<file path="src/rtl/uart_tx_scheduler.sv">
// Round-robin arbiter sharing one UART transmitter among NUM_REQ byte producers; define UART_TX_SCHED_FIXED_PRIO_EN for fixed lowest-index priority.
// Latency: ready is combinational in IDLE, tx_update rises the cycle after the handshake and stays high for HOLD cycles.
// Backpressure: ready is zero through SEND and GAP; requesters hold valid and data until they are granted.
module uart_tx_scheduler #(
    parameter int NUM_REQ        = 4,
    parameter int PACKAGE_SIZE   = 8,
    parameter int TRANSFER_SPEED = 4800,
    parameter int FREQUENCY      = 27_000_000,
    parameter int GAP_CYCLES     = 16
) (
    input  logic                              clk_i,
    input  logic                              rst_i,
    input  logic [NUM_REQ-1:0]                req_valid_i,
    input  logic [NUM_REQ*PACKAGE_SIZE-1:0]   req_data_i,
    output logic [NUM_REQ-1:0]                req_ready_o,
    output logic [PACKAGE_SIZE+1:0]           tx_data_o,
    output logic                              tx_update_o,
    output logic [$clog2(NUM_REQ)-1:0]        grant_id_o,
    output logic                              busy_o,
    output logic                              frame_done_o
);

    localparam int STROBE  = FREQUENCY / TRANSFER_SPEED;
    localparam int HOLD    = (PACKAGE_SIZE + 2) * STROBE + 1;
    localparam int CNT_MAX = (HOLD > GAP_CYCLES) ? HOLD : GAP_CYCLES;
    localparam int CNT_W   = $clog2(CNT_MAX + 1);
    localparam int PTR_W   = $clog2(NUM_REQ);

    localparam logic [CNT_W-1:0] HOLD_LAST = CNT_W'(HOLD - 1);
    localparam logic [CNT_W-1:0] GAP_LAST  = CNT_W'(GAP_CYCLES - 1);
    localparam logic [PTR_W-1:0] IDX_LAST  = PTR_W'(NUM_REQ - 1);

    typedef enum logic [1:0] {
        ST_IDLE = 2'd0,
        ST_SEND = 2'd1,
        ST_GAP  = 2'd2
    } state_t;

    state_t                  state_q;
    logic [PTR_W-1:0]        ptr_q;
    logic [CNT_W-1:0]        cnt_q;
    logic [PACKAGE_SIZE+1:0] tx_data_q;
    logic                    tx_update_q;
    logic [PTR_W-1:0]        grant_q;
    logic                    busy_q;
    logic                    done_q;

    logic                    win_vld;
    logic [PTR_W-1:0]        win_idx;
    logic [PACKAGE_SIZE-1:0] win_byte;
    logic [PTR_W-1:0]        ptr_d;
    logic                    hs;

    // Scan from the highest offset down so the offset closest to ptr is the last to claim the win.
    always_comb begin
        int sum;
        win_vld = 1'b0;
        win_idx = '0;
        sum     = 0;
        for (int k = NUM_REQ - 1; k >= 0; k--) begin
            sum = int'(ptr_q) + k;
            if (sum >= NUM_REQ) begin
                sum = sum - NUM_REQ;
            end
            if (req_valid_i[sum]) begin
                win_vld = 1'b1;
                win_idx = PTR_W'(sum);
            end
        end
    end

    always_comb begin
        win_byte    = req_data_i[win_idx*PACKAGE_SIZE +: PACKAGE_SIZE];
        hs          = (state_q == ST_IDLE) && win_vld;
        req_ready_o = hs ? (NUM_REQ'(1) << win_idx) : '0;
`ifdef UART_TX_SCHED_FIXED_PRIO_EN
        ptr_d       = '0;
`else
        ptr_d       = (win_idx == IDX_LAST) ? '0 : win_idx + PTR_W'(1);
`endif
    end

    always_ff @(posedge clk_i) begin
        if (rst_i) begin
            state_q     <= ST_IDLE;
            ptr_q       <= '0;
            cnt_q       <= '0;
            tx_data_q   <= '1;
            tx_update_q <= 1'b0;
            grant_q     <= '0;
            busy_q      <= 1'b0;
            done_q      <= 1'b0;
        end else begin
            done_q <= 1'b0;
            case (state_q)
                ST_IDLE: begin
                    if (hs) begin
                        tx_data_q   <= {1'b1, win_byte, 1'b0};
                        tx_update_q <= 1'b1;
                        grant_q     <= win_idx;
                        ptr_q       <= ptr_d;
                        cnt_q       <= '0;
                        busy_q      <= 1'b1;
                        state_q     <= ST_SEND;
                    end
                end
                ST_SEND: begin
                    if (cnt_q == HOLD_LAST) begin
                        tx_data_q   <= '1;
                        tx_update_q <= 1'b0;
                        done_q      <= 1'b1;
                        cnt_q       <= '0;
                        state_q     <= ST_GAP;
                    end else begin
                        cnt_q <= cnt_q + CNT_W'(1);
                    end
                end
                ST_GAP: begin
                    if (cnt_q == GAP_LAST) begin
                        cnt_q   <= '0;
                        busy_q  <= 1'b0;
                        state_q <= ST_IDLE;
                    end else begin
                        cnt_q <= cnt_q + CNT_W'(1);
                    end
                end
                default: begin
                    state_q     <= ST_IDLE;
                    tx_data_q   <= '1;
                    tx_update_q <= 1'b0;
                    busy_q      <= 1'b0;
                    cnt_q       <= '0;
                end
            endcase
        end
    end

    assign tx_data_o    = tx_data_q;
    assign tx_update_o  = tx_update_q;
    assign grant_id_o   = grant_q;
    assign busy_o       = busy_q;
    assign frame_done_o = done_q;

endmodule

</file>
<file path="config.mk">
export PLATFORM = ihp-sg13g2
export DESIGN_NAME = uart_tx_scheduler
export DESIGN_NICKNAME = d
export VERILOG_FILES = /design/src/rtl/uart_tx_scheduler.sv
export SDC_FILE = /design/constraint.sdc
export NUM_CORES = 1
export LEC_CHECK = 0
export BUFFER_PORTS_ARGS = -buffer_cell sg13g2_buf_2
export CAP_MARGIN = 20
export CELL_PAD_IN_SITES_DETAIL_PLACEMENT = 0
export CELL_PAD_IN_SITES_GLOBAL_PLACEMENT = 2
export CORE_MARGIN = 25
export CORE_UTILIZATION = 37
export CTS_BUF_LIST = sg13g2_buf_16
export DETAILED_ROUTE_END_ITERATION = 7
export PLACE_DENSITY_LB_ADDON = 0.08
export SKIP_CTS_REPAIR_TIMING = 1
export SLEW_MARGIN = 20
export SYNTH_ARGS = -nofsm -noshare
export SYNTH_HDL_FRONTEND = slang
export SYNTH_SLANG_ARGS = --single-unit
</file>
<file path="constraint.sdc">
create_clock -name clk_i -period 3.8 [get_ports clk_i]
set_clock_uncertainty 0.2 [all_clocks]
set_input_delay 0.76 -clock clk_i [delete_from_list [all_inputs] [get_ports clk_i]]
set_output_delay 0.76 -clock clk_i [all_outputs]
set_load 0.03 [all_outputs]
</file>
==> key figures, run 1 <==
Yosys
  • Synth top area share: 42.7%
  • Largest area contributor in the netlist: dfrbpq_1
  • Post-synthesis sequential area ratio: 42.7%
  • Synthesized cell area: 0.00390 mm^2
  • Flop and latch count out of synthesis: 34
  • Mean area per synthesized cell: 15.1 um^2
  • Netlist cell types: 34
  • YS warnings: 1
  • Predominant post-synthesis flop cell: dfrbpq_1
  • Syn Inst Count: 258
  • Top post-synthesis cells by area: dfrbpq_1 (43%), mux2_1 (7.4%), nor2_1 (7.1%), a21oi_1 (6.7%), o21ai_1 (4.4%)

Clock network
  • Max H-tree Level: 3
  • Num CTS Buffers: 9
  • CTS tree: built
  • Sink Count: 34
  • CTS max path bufs: 2
  • Worst-skew pair later-pin latency: 0.16 ns
  • Root Buffer: buf_16
  • CTS clock-pin slew for the worst setup and hold paths: 0.02 ns

STA
  • Setup TNS: 0 ns
  • Final worst-path cycle share: 69.3%
  • Final setup fails: 0
  • Slew @ Worst Pin: 0.372 ns
  • Slew Limit Headroom: 85.2%
  • RSZ-0062 raised after global routing: no
  • Max-fanout violation count: 0
  • Final min period: 2.63 ns
  • Fmax: 380 MHz
  • Slew Limit Fails: 0
  • Fin. Hold Viols: 0

Final layout
  • Share of cells above drive strength 1: 19.9%
  • Nets: 395
  • Area grow syn2layout: 28.8%
  • Non-Filler Instances: 361
  • Fillers: 612
  • Diode count: 0

Setup path
  • Worst R2R End: tx_data_o[5]$_SDFFE_PP1P_
  • Worst r2r src: ptr_q[0]$_SDFFE_PP0P_
  • CP max FO: 6
  • FF-to-FF path depth: 8
  • CP Class: primary input to primary output
  • Data arrival time of the critical path: 1.67 ns
  • Worst Path Required: 2.84 ns
  • Crit path launch type: primary input
  • CP Capture Type: primary output
  • R2r setup slk: 2.04 ns
  • Worst Setup SP: req_valid_i[2]

Floorplan
  • Die area: 0.0233 mm^2
  • Starting Density: 38.9%
  • I/O Pins: 57
  • Die X: 153 um
  • Tap Cells: 0
  • Die Span Y: 153 um
  • Placement Rows: 26
  • Core region area: 0.0100 mm^2

Route
  • Number of routed nets with antenna violations: 0
  • Drt first pass iters: 4
  • Wire per inst: 24.2 um
  • Post-route DRC: 0
  • Post-Route WL: 8730 um
  • Initial DRC Count: 125
  • Vias per inst: 5.54
  • Via Count: 1999

Global route
  • Tot GR Track Use: 5.29%
  • Vias in the first global route: 2199
  • Global-route wire length before repair: 13800 um
  • Largest net degree at the start of global routing: 9
  • Grt ovf: 0
  • Initial antenna violation count: 0

Worst hold path
  • Hold EP: busy_o$_SDFFE_PP0P_
  • Hold path depth: 2
  • Hold Crit Start: busy_o$_SDFFE_PP0P_
  • Worst hold path class: register to register

Flow run
  • Total of max-cap violations: 0

Pwr
  • Overall power: 1.15 mW
  • Leakage power: 337 nW
  • Power per cell area: 228 mW/mm^2
  • Max IR drop VDD: 2.97 mV

Place
  • Port buffer count: 55
  • Placed Cells: 346
  • Dpl hpwl: 6880 um
  • Routability cong.: 0.522

Status
  • Outcome: complete, no violations
-- synth_stat cells (all sizes together), types with 9 or more instances --
master / instances
a21oi: 29
buf: 11
dfrbpq: 34
inv: 9
mux2: 16
nand2: 14
nand3: 9
nor2: 38
nor2b: 16
nor3: 14
o21ai: 19
-- metal layers --
metal	wire length, um	up-vias	global-route usage [%]
Metal1	-	1097	-
Metal2	4570	888	12.8
Metal3	4120	14	8.83
Metal4	43	0	0
Metal5	0	-	0
-- layout by cell type (no fill, tap or decap) --
cell	count
nand3_1	9
nand4_1	6
nand2_1	12
or3_1	2
and2_1	7
nand2_2	2
a22oi_1	2
or2_1	2
nor2_1	38
xnor2_1	2
tiehi	35
buf_2	55
nand2b_1	4
o21ai_1	19
buf_16	9
nor2b_2	2
nor2b_1	14
nor3_1	11
or4_1	1
a221oi_1	2
and3_1	4
mux2_1	16
nor3_2	3
inv_1	15
and4_1	2
a21o_1	1
nor4_2	1
buf_1	11
nor4_1	6
a21oi_1	29
dfrbpq_1	34
nand3b_1	5
-- cells by family (layout without fill, tap and decap cells) --
kind of cell	after synthesis	after routing	share of synthesized area, %
flip-flops	34	34	42.7
AO/OA/AOI/OAI	53	53	12.8
multiplexers	16	16	7.44
XOR/XNOR	2	2	0.744
other	1	35	0.186
AND/OR/NAND/NOR	131	131	31.3
buffers and inverters	21	90	4.93
-- worst max-delay path by stage --
stage | end | cells past startpoint
floorplan | req_ready_o[1] | 5
global placement | req_ready_o[3] | 7
detailed placement | req_ready_o[3] | 7
CTS | req_ready_o[3] | 7
global route | req_ready_o[3] | 7
finish | req_ready_o[3] | 7
-- worst max-delay path, stage by stage --
cell	delay [ns]
buf_2	0.08
nor2b_1	0.08
nor4_1	0.20
nor2_1	0.18
nor2_1	0.14
and2_1	0.12
buf_2	0.11
-- stage by stage --
step | instance area, um^2 | utilization, % | hold WS (ns) | worst slack (ns)
2_1_floorplan | 4150 | - | 0.0948 | 1.25
3_3_place_gp | 4590 | 45.6 | 0.0947 | 1.22
3_5_place_dp | 4590 | 45.6 | 0.0964 | 1.18
4_1_cts | 5030 | 50.0 | 0.103 | 1.18
5_1_grt | 5030 | 50.0 | 0.127 | 1.08
6_report | 5030 | 50.0 | 0.101 | 1.17
-- layout make-up --
type / instances / area, um^2 / area share, %
Clock buffer: 9 / 408 / 8.12
Timing Repair Buffer: 66 / 579 / 11.5
Tie cell: 35 / 254 / 5.05
Sequential cell: 34 / 1670 / 33.1
Multi-Input combinational cell: 202 / 2040 / 40.6
Clock inverter: 6 / 32.7 / 0.650
Inverter: 9 / 49.0 / 0.974
-- report_power, final --
part           switching (mW)  internal, mW  total [mW]
Sequential            0.00869         0.506       0.515
Combinational          0.0847        0.0651       0.150
Clock                   0.134         0.348       0.482
-- sequential cells by signal (all words and copies together) (netlist names) --
register / flops
cnt_q: 16
tx_data_o: 9
grant_id_o: 2
ptr_q: 2
state_q: 2
busy_o: 1
frame_done_o: 1
tx_update_o: 1
Power figures use the tool's default switching activity.
==> run 2, diff against run 1 <==
- CORE_UTILIZATION: 37 -> 31
- clock period: 3.8 -> 2.1 ns (I/O delays scaled with it)
==> run 2 against run 1 <==
  * Global-route usage is 0.47 points lower
  * Sequential power grew 81%
  * Die area rose by 13%
  * Via count down 1.0%
  * Hold slack lost 0.0052 ns
  * Register-to-register slack lost 1.7 ns
  * Clock power increased by 82%
  * Utilization shrank 8.7 points
  * Final cell count up 0.55%
  * Critical path depth is the same
==> key figures, run 2 (synthesis gave the netlist of run 1 again) <==
Final layout
  • Most frequent cells in the layout: buf_2 (56), nor2_1 (38), tiehi (35), dfrbpq_1 (34), a21oi_1 (29)
  • Fillers: 795 (+30%)
  • Top reg by flops: cnt_q
  • Area grow syn2layout: 29.2%
  • Most common cell after layout, fill and taps aside: buf_2
  • Non-Filler Instances: 363 (+0.55%)
  • Share of cells above drive strength 1: 20.1% (+0.17 points)
  • Nets: 397 (+0.51%)
  • Cell area after layout: 0.00504 mm^2 (+0.32%)
  • Max reg flops: 16 (unchanged)
  • Diode count: 0 (unchanged)
  • Final Core Density: 41.3% (-8.7 points)

Setup path
  • Crit path launch type: primary input
  • Delay-heaviest family, CP: simple AND/OR/NAND/NOR gates
  • Worst Path Buf+Inv: 3 (+1)
  • Data arrival time of the critical path: 1.23 ns (-0.44 ns)
  • CP max FO: 5 (-1)
  • R2r setup slk: 0.37 ns (-1.67 ns)
  • CP Class: primary input to primary output
  • Critical path, cell by cell: buf_2 > nor2b_1 > nor4_1 > nor2_1 > buf_1 > nor3_1 > buf_2
  • CP Capture Type: primary output
  • CP most frequent cell: buf_2
  • Worst Path Required: 1.48 ns (-1.36 ns)
  • Slowest stage delay, CP: 0.20 ns (about the same)
  • CP max-delay cell: nor4_1

STA
  • Slew @ Worst Pin: 0.354 ns (-0.0178 ns)
  • Setup TNS: 0 ns (unchanged)
  • Slew Limit Headroom: 85.9% (+0.71 points)
  • Final setup fails: 0 (unchanged)
  • Final min period: 1.85 ns
  • Slew Limit Fails: 0 (unchanged)
  • Final hold slack: 0.0962 ns (-0.00522 ns)
  • Max-fanout violation count: 0 (unchanged)
  • Fmax: 541 MHz
  • Fin. Hold Viols: 0 (unchanged)
  • Final worst-path cycle share: 88.1%
  • RSZ-0062 raised after global routing: no

Route
  • Drt first pass iters: 4 (unchanged)
  • Initial DRC Count: 82 (-34%)
  • Post-Route WL: 8910 um (+2.1%)
  • Number of routed nets with antenna violations: 0 (unchanged)
  • Via Count: 1979 (-1.0%)
  • Post-route DRC: 0 (unchanged)
  • Vias per inst: 5.45 (-1.5%)
  • Wire per inst: 24.6 um (+1.5%)

Pwr
  • Sequential Power Share: 44.8% (about the same)
  • Sw Ratio: 20.0% (+0.16 points)
  • Power per cell area: 413 mW/mm^2 (+81%)
  • Logic pwr share: 13.1% (about the same)
  • Share of total power in the clock network: 42.2% (about the same)
  • Leakage power: 467 nW (+38%)
  • Net switching power: 0.416 mW (+83%)
  • Internal: 1.67 mW (+81%)
  • Max IR drop VDD: 5.73 mV (+93%)

Clock network
  • Root Buffer: buf_16
  • Num CTS Buffers: 9 (unchanged)
  • Max H-tree Level: 3 (unchanged)
  • Sink Count: 34 (unchanged)
  • CTS max path bufs: 2 (unchanged)
  • Worst-skew pair later-pin latency: 0.16 ns (about the same)
  • CTS tree: built
  • CTS clock-pin slew for the worst setup and hold paths: 0.02 ns (about the same)

Global route
  • Tot GR Track Use: 4.82% (-0.47 points)
  • Largest net degree at the start of global routing: 9 (unchanged)
  • Global-route wire length before repair: 13900 um (+0.15%)
  • Initial antenna violation count: 0 (unchanged)
  • Grt ovf: 0 (unchanged)
  • Vias in the first global route: 2137 (-2.8%)

Floorplan
  • Placement Rows: 29 (+12%)
  • Die X: 162 um (+6.2%)
  • Die area: 0.0263 mm^2 (+13%)
  • Die Span Y: 162 um (+6.2%)
  • Starting Density: 32.0% (-6.9 points)
  • Core region area: 0.0122 mm^2 (+21%)
  • Tap Cells: 0 (unchanged)
  • I/O Pins: 57 (unchanged)

Place
  • Dpl hpwl: 7040 um (+2.4%)
  • Cell Area, Placed: 0.00460 mm^2 (+0.36%)
  • Port buffer count: 55 (unchanged)
  • Placed Cells: 348 (+0.58%)
  • Routability cong.: 0.530 (+1.6%)

Flow run
  • Total of max-cap violations: 0 (unchanged)

Worst hold path
  • Worst hold path class: register to register

Status
  • Outcome: complete, no violations
run 2: changes by cell type in the layout (fill, tap and decap cells not counted):
cell | before | now
buf_1 | 11 | 12
buf_2 | 55 | 56
run 2: per-stage QoR:
stage	total power, mW	worst slack [ns]
after detailed placement	1.22	0.237
after global routing	2.17	0.105
final	2.08	0.251
after global placement	1.22	0.239
after CTS	2.11	0.232
after floorplan	1.12	0.228
run 2: worst min-delay path, cell delays in order (launching register included):
cell      delay, ns
dfrbpq_1       0.17
nand2_1        0.03
a21oi_1        0.05
run 2: cell type report:
class	count	area, um^2	share of cell area [%]
timing repair buffer	68	595	11.8
clock buffer	9	408	8.09
sequential	34	1670	33.0
clock inverter	6	32.7	0.647
multi-input combinational	202	2040	40.4
inverter	9	49.0	0.971
tie	35	254	5.04
run 2: path summary, 6_finish.rpt:
path                                endpoint                       start  depth (start not counted)
setup reg to reg       cnt_q[5]$_SDFFE_PP0P_       cnt_q[8]$_SDFFE_PP0P_                          7
hold / removal    grant_id_o[1]$_SDFFE_PP0P_  grant_id_o[1]$_SDFFE_PP0P_                          2
hold reg to reg   grant_id_o[1]$_SDFFE_PP0P_  grant_id_o[1]$_SDFFE_PP0P_                          2
setup / recovery              req_ready_o[1]              req_valid_i[2]                          7
run 2: power by group through the flow:
| stage | clock network [mW] | registers, mW | logic [mW] |
|---|---|---|---|
| after global routing | 0.924 | 0.936 | 0.305 |
| after floorplan | 0 | 0.964 | 0.160 |
| final | 0.878 | 0.932 | 0.273 |
| after detailed placement | 0 | 0.938 | 0.278 |
| after CTS | 0.897 | 0.932 | 0.279 |
| after global placement | 0 | 0.937 | 0.280 |
run 2: metal layers:
metal | GRT usage [%] | vias up | wire (um)
Metal2 | 11.9 | 874 | 4830
Metal5 | 0 | - | 0
Metal4 | 0 | 0 | 14
Metal3 | 7.81 | 4 | 4070
Metal1 | - | 1101 | -
==> run 3, diff against run 2 <==
- ABC_AREA: unset -> 1
- CORE_UTILIZATION: 31 -> 30
==> run 3 against run 2 <==
  * Final cell count is 16% higher
  * Die area rose by 2.8%
  * Routed wire length rose by 6.9%
  * Clock-buffer cell count did not move
  * Non-clock buffer count is 6 higher
  * Combinational power rose to 3.3 times the previous value
  * Synthesized cell count up 18%
==> key figures, run 3 <==
STA
  • RSZ-0062 raised after global routing: yes
  • Slew Limit Headroom: 88.7% (+2.8 points)
  • Fin. Hold Viols: 0 (unchanged)
  • Slew @ Worst Pin: 0.283 ns (-0.0704 ns)
  • Final worst-path cycle share: 92.8% (+4.7 points)
  • Slew Limit Fails: 0 (unchanged)
  • Fmax: 513 MHz (-5.1%)
  • Final min period: 1.95 ns (+0.0995 ns)
  • Max-fanout violation count: 0 (unchanged)
  • Final setup fails: 0 (unchanged)

Floorplan
  • Tap Cells: 0 (unchanged)
  • Core region area: 0.0125 mm^2 (+2.2%)
  • Starting Density: 31.5% (-0.44 points)
  • Placement Rows: 29 (unchanged)
  • Die area: 0.0271 mm^2 (+2.8%)
  • Die Span Y: 165 um (+1.4%)
  • I/O Pins: 57 (unchanged)
  • Die X: 165 um (+1.4%)

Setup path
  • Worst Path Required: 1.48 ns (about the same)
  • CP Capture Type: primary output
  • CP max FO: 6 (+1)
  • Data arrival time of the critical path: 1.33 ns (+0.10 ns)
  • Crit path launch type: register
  • CP Class: register to primary output

Route
  • Via Count: 2181 (+10%)
  • Drt first pass iters: 4 (unchanged)
  • Post-route DRC: 0 (unchanged)
  • Post-Route WL: 9530 um (+6.9%)
  • Vias per inst: 5.19 (-4.7%)
  • Initial DRC Count: 116 (+41%)
  • Routed wl Metal4: 69 um (+390%)
  • Wire per inst: 22.7 um (-7.6%)
  • WL Metal3: 4330 um (+6.5%)
  • Number of routed nets with antenna violations: 0 (unchanged)
  • Wl on Metal2: 5130 um (+6.2%)

Yosys
  • Syn Inst Count: 305 (+18%)
  • Predominant post-synthesis flop cell: dfrbpq_1
  • Post-synth top cells: nand2_1 (65), nor2_1 (41), dfrbpq_1 (34)
  • Netlist cell types: 30 (-12%)
  • Most numerous cell in the Yosys netlist: nand2_1
  • Top post-synthesis cells by area: dfrbpq_1 (42%), nand2_1 (12%), nor2_1 (7.6%), nand3_1 (6.2%), a21oi_1 (5.3%)
  • Flop and latch count out of synthesis: 34 (unchanged)
  • Mean area per synthesized cell: 12.9 um^2 (-15%)
  • Synth top area share: 42.3% (-0.31 points)
  • Synthesized cell area: 0.00393 mm^2 (+0.74%)
  • YS warnings: 1 (unchanged)
  • Largest area contributor in the netlist: dfrbpq_1
  • Post-synthesis sequential area ratio: 42.3% (-0.31 points)

Pwr
  • Share of total power in the clock network: 30.9% (-11 points)
  • Net switching power: 0.874 mW (+110%)
  • Internal: 1.94 mW (+17%)
  • Power per cell area: 543 mW/mm^2 (+32%)
  • Overall power: 2.82 mW (+35%)
  • Logic pwr share: 31.7% (+19 points)
  • Leakage power: 469 nW (+0.46%)
  • Sequential Power Share: 37.3% (-7.5 points)
  • Sw Ratio: 31.0% (+11 points)
  • Max IR drop VDD: 7.57 mV (+32%)

Final layout
  • Diode count: 0 (unchanged)
  • Fillers: 846 (+6.4%)
  • Top reg by flops: cnt_q
  • Nets: 454 (+14%)
  • Most common cell after layout, fill and taps aside: nand2_1
  • Share of cells above drive strength 1: 20.0% (-0.11 points)
  • Most frequent cells in the layout: nand2_1 (65), buf_2 (56), nor2_1 (40), inv_1 (39), tiehi (35)
  • Multi-input gate area: 0.00195 mm^2 (-4.3%)
  • Max reg flops: 16 (unchanged)
  • Register Area: 0.00167 mm^2 (+0.11%)
  • Area grow syn2layout: 31.9%
  • Non-Filler Instances: 420 (+16%)

Global route
  • Largest net degree at the start of global routing: 9 (unchanged)
  • Initial antenna violation count: 0 (unchanged)
  • Vias in the first global route: 2334 (+9.2%)
  • Grt ovf: 0 (unchanged)
  • Tot GR Track Use: 5.16% (+0.34 points)
  • Global-route wire length before repair: 15100 um (+9.3%)

Place
  • Dpl hpwl: 7730 um (+9.8%)
  • Routability cong.: 0.512 (-3.3%)
  • Port buffer count: 55 (unchanged)
  • Placed Cells: 403 (+16%)

Clock network
  • CTS tree: built
  • Max H-tree Level: 3 (unchanged)
  • CTS clock-pin slew for the worst setup and hold paths: 0.02 ns (about the same)
  • CTS max path bufs: 2 (unchanged)
  • Sink Count: 34 (unchanged)
  • Worst-skew pair later-pin latency: 0.16 ns (about the same)
  • Num CTS Buffers: 9 (unchanged)
  • Root Buffer: buf_16

Worst hold path
  • Worst hold path class: register to register

Flow run
  • Total of max-cap violations: 0 (unchanged)

Status
  • Outcome: complete, no violations
run 3: changes by cell type after synthesis, sizes merged, moves of 3 or more:
cell | before | now
a21oi | 29 | 24
nand2 | 14 | 70
nand3b | 5 | 1
buf | 11 | 8
nor2 | 38 | 42
nor2b | 16 | 12
inv | 9 | 37
o21ai | 19 | 5
nor3 | 14 | 19
nand3 | 9 | 27
nor4 | 7 | 4
mux2 | 16 | 0
and2 | 7 | 2
and3 | 4 | 0
run 3: metal layers:
layer	global-route usage, %	up-vias	part of all wire (%)
Metal3	8.47	16	45
Metal2	12.6	956	54
Metal1	-	1209	-
Metal4	0	0	0.72
Metal5	0	-	0
run 3: cell families after synthesis:
family / count (synthesis) / synth area share, %
buf+inv: 45 / 7.93
compound gates: 37 / 9.31
xor+xnor: 3 / 1.11
other cells: 1 / 0.185
flops: 34 / 42.3
simple gates: 185 / 39.1
run 3: worst paths after layout:
| check | from | end | slack, ns | cells past startpoint |
|---|---|---|---|---|
| worst max register to register | ptr_q[1]$_SDFFE_PP0P_ | tx_data_o[8]$_SDFFE_PP1P_ | 0.32 | 13 |
| worst min-delay path | tx_data_o[0]$_SDFFE_PP1P_ | tx_data_o[0]$_SDFFE_PP1P_ | 0.09 | 2 |
| worst max-delay path | ptr_q[1]$_SDFFE_PP0P_ | req_ready_o[3] | 0.15 | 10 |
| worst min register to register | tx_data_o[0]$_SDFFE_PP1P_ | tx_data_o[0]$_SDFFE_PP1P_ | 0.09 | 2 |
run 3: worst max-delay path: stages (launching register included):
cell,delay (ns)
dfrbpq_1,0.25
xor2_1,0.18
nor2_1,0.08
nor2_1,0.06
nand2_1,0.07
nand2_1,0.04
nand2_1,0.09
nand2_2,0.08
nand2_1,0.10
nor2_1,0.08
buf_4,0.13
run 3: power groups by stage:
stage	Combinational [mW]	Sequential, mW	Clock, mW
detailed placement	0.893	1.06	0
global placement	0.897	1.06	0
CTS	0.899	1.05	0.889
finish	0.894	1.05	0.872
global route	1.03	1.06	0.916
floorplan	0.583	1.10	0
run 3: area by class of cell:
cell class / count / area share (%)
clock inverters: 6 / 0.630
inverters: 37 / 4.23
tie cells: 35 / 4.90
flip-flops and latches: 34 / 32.1
multi-input cells: 225 / 37.6
repair buffers: 74 / 12.6
clock buffers: 9 / 7.87
run 3: through the flow:
stage / hold WS, ns / setup TNS [ns] / utilization [%] / instance area (um^2) / setup WS, ns
after floorplan: 0.0810 / 0 / - / 4180 / 0.153
after global placement: 0.0849 / 0 / 37.8 / 4710 / 0.144
after detailed placement: 0.0912 / 0 / 37.8 / 4710 / 0.128
after CTS: 0.0977 / 0 / 41.3 / 5150 / 0.0121
after global routing: 0.107 / -0.00435 / 41.6 / 5190 / -0.00435
final: 0.0906 / 0 / 41.6 / 5190 / 0.151
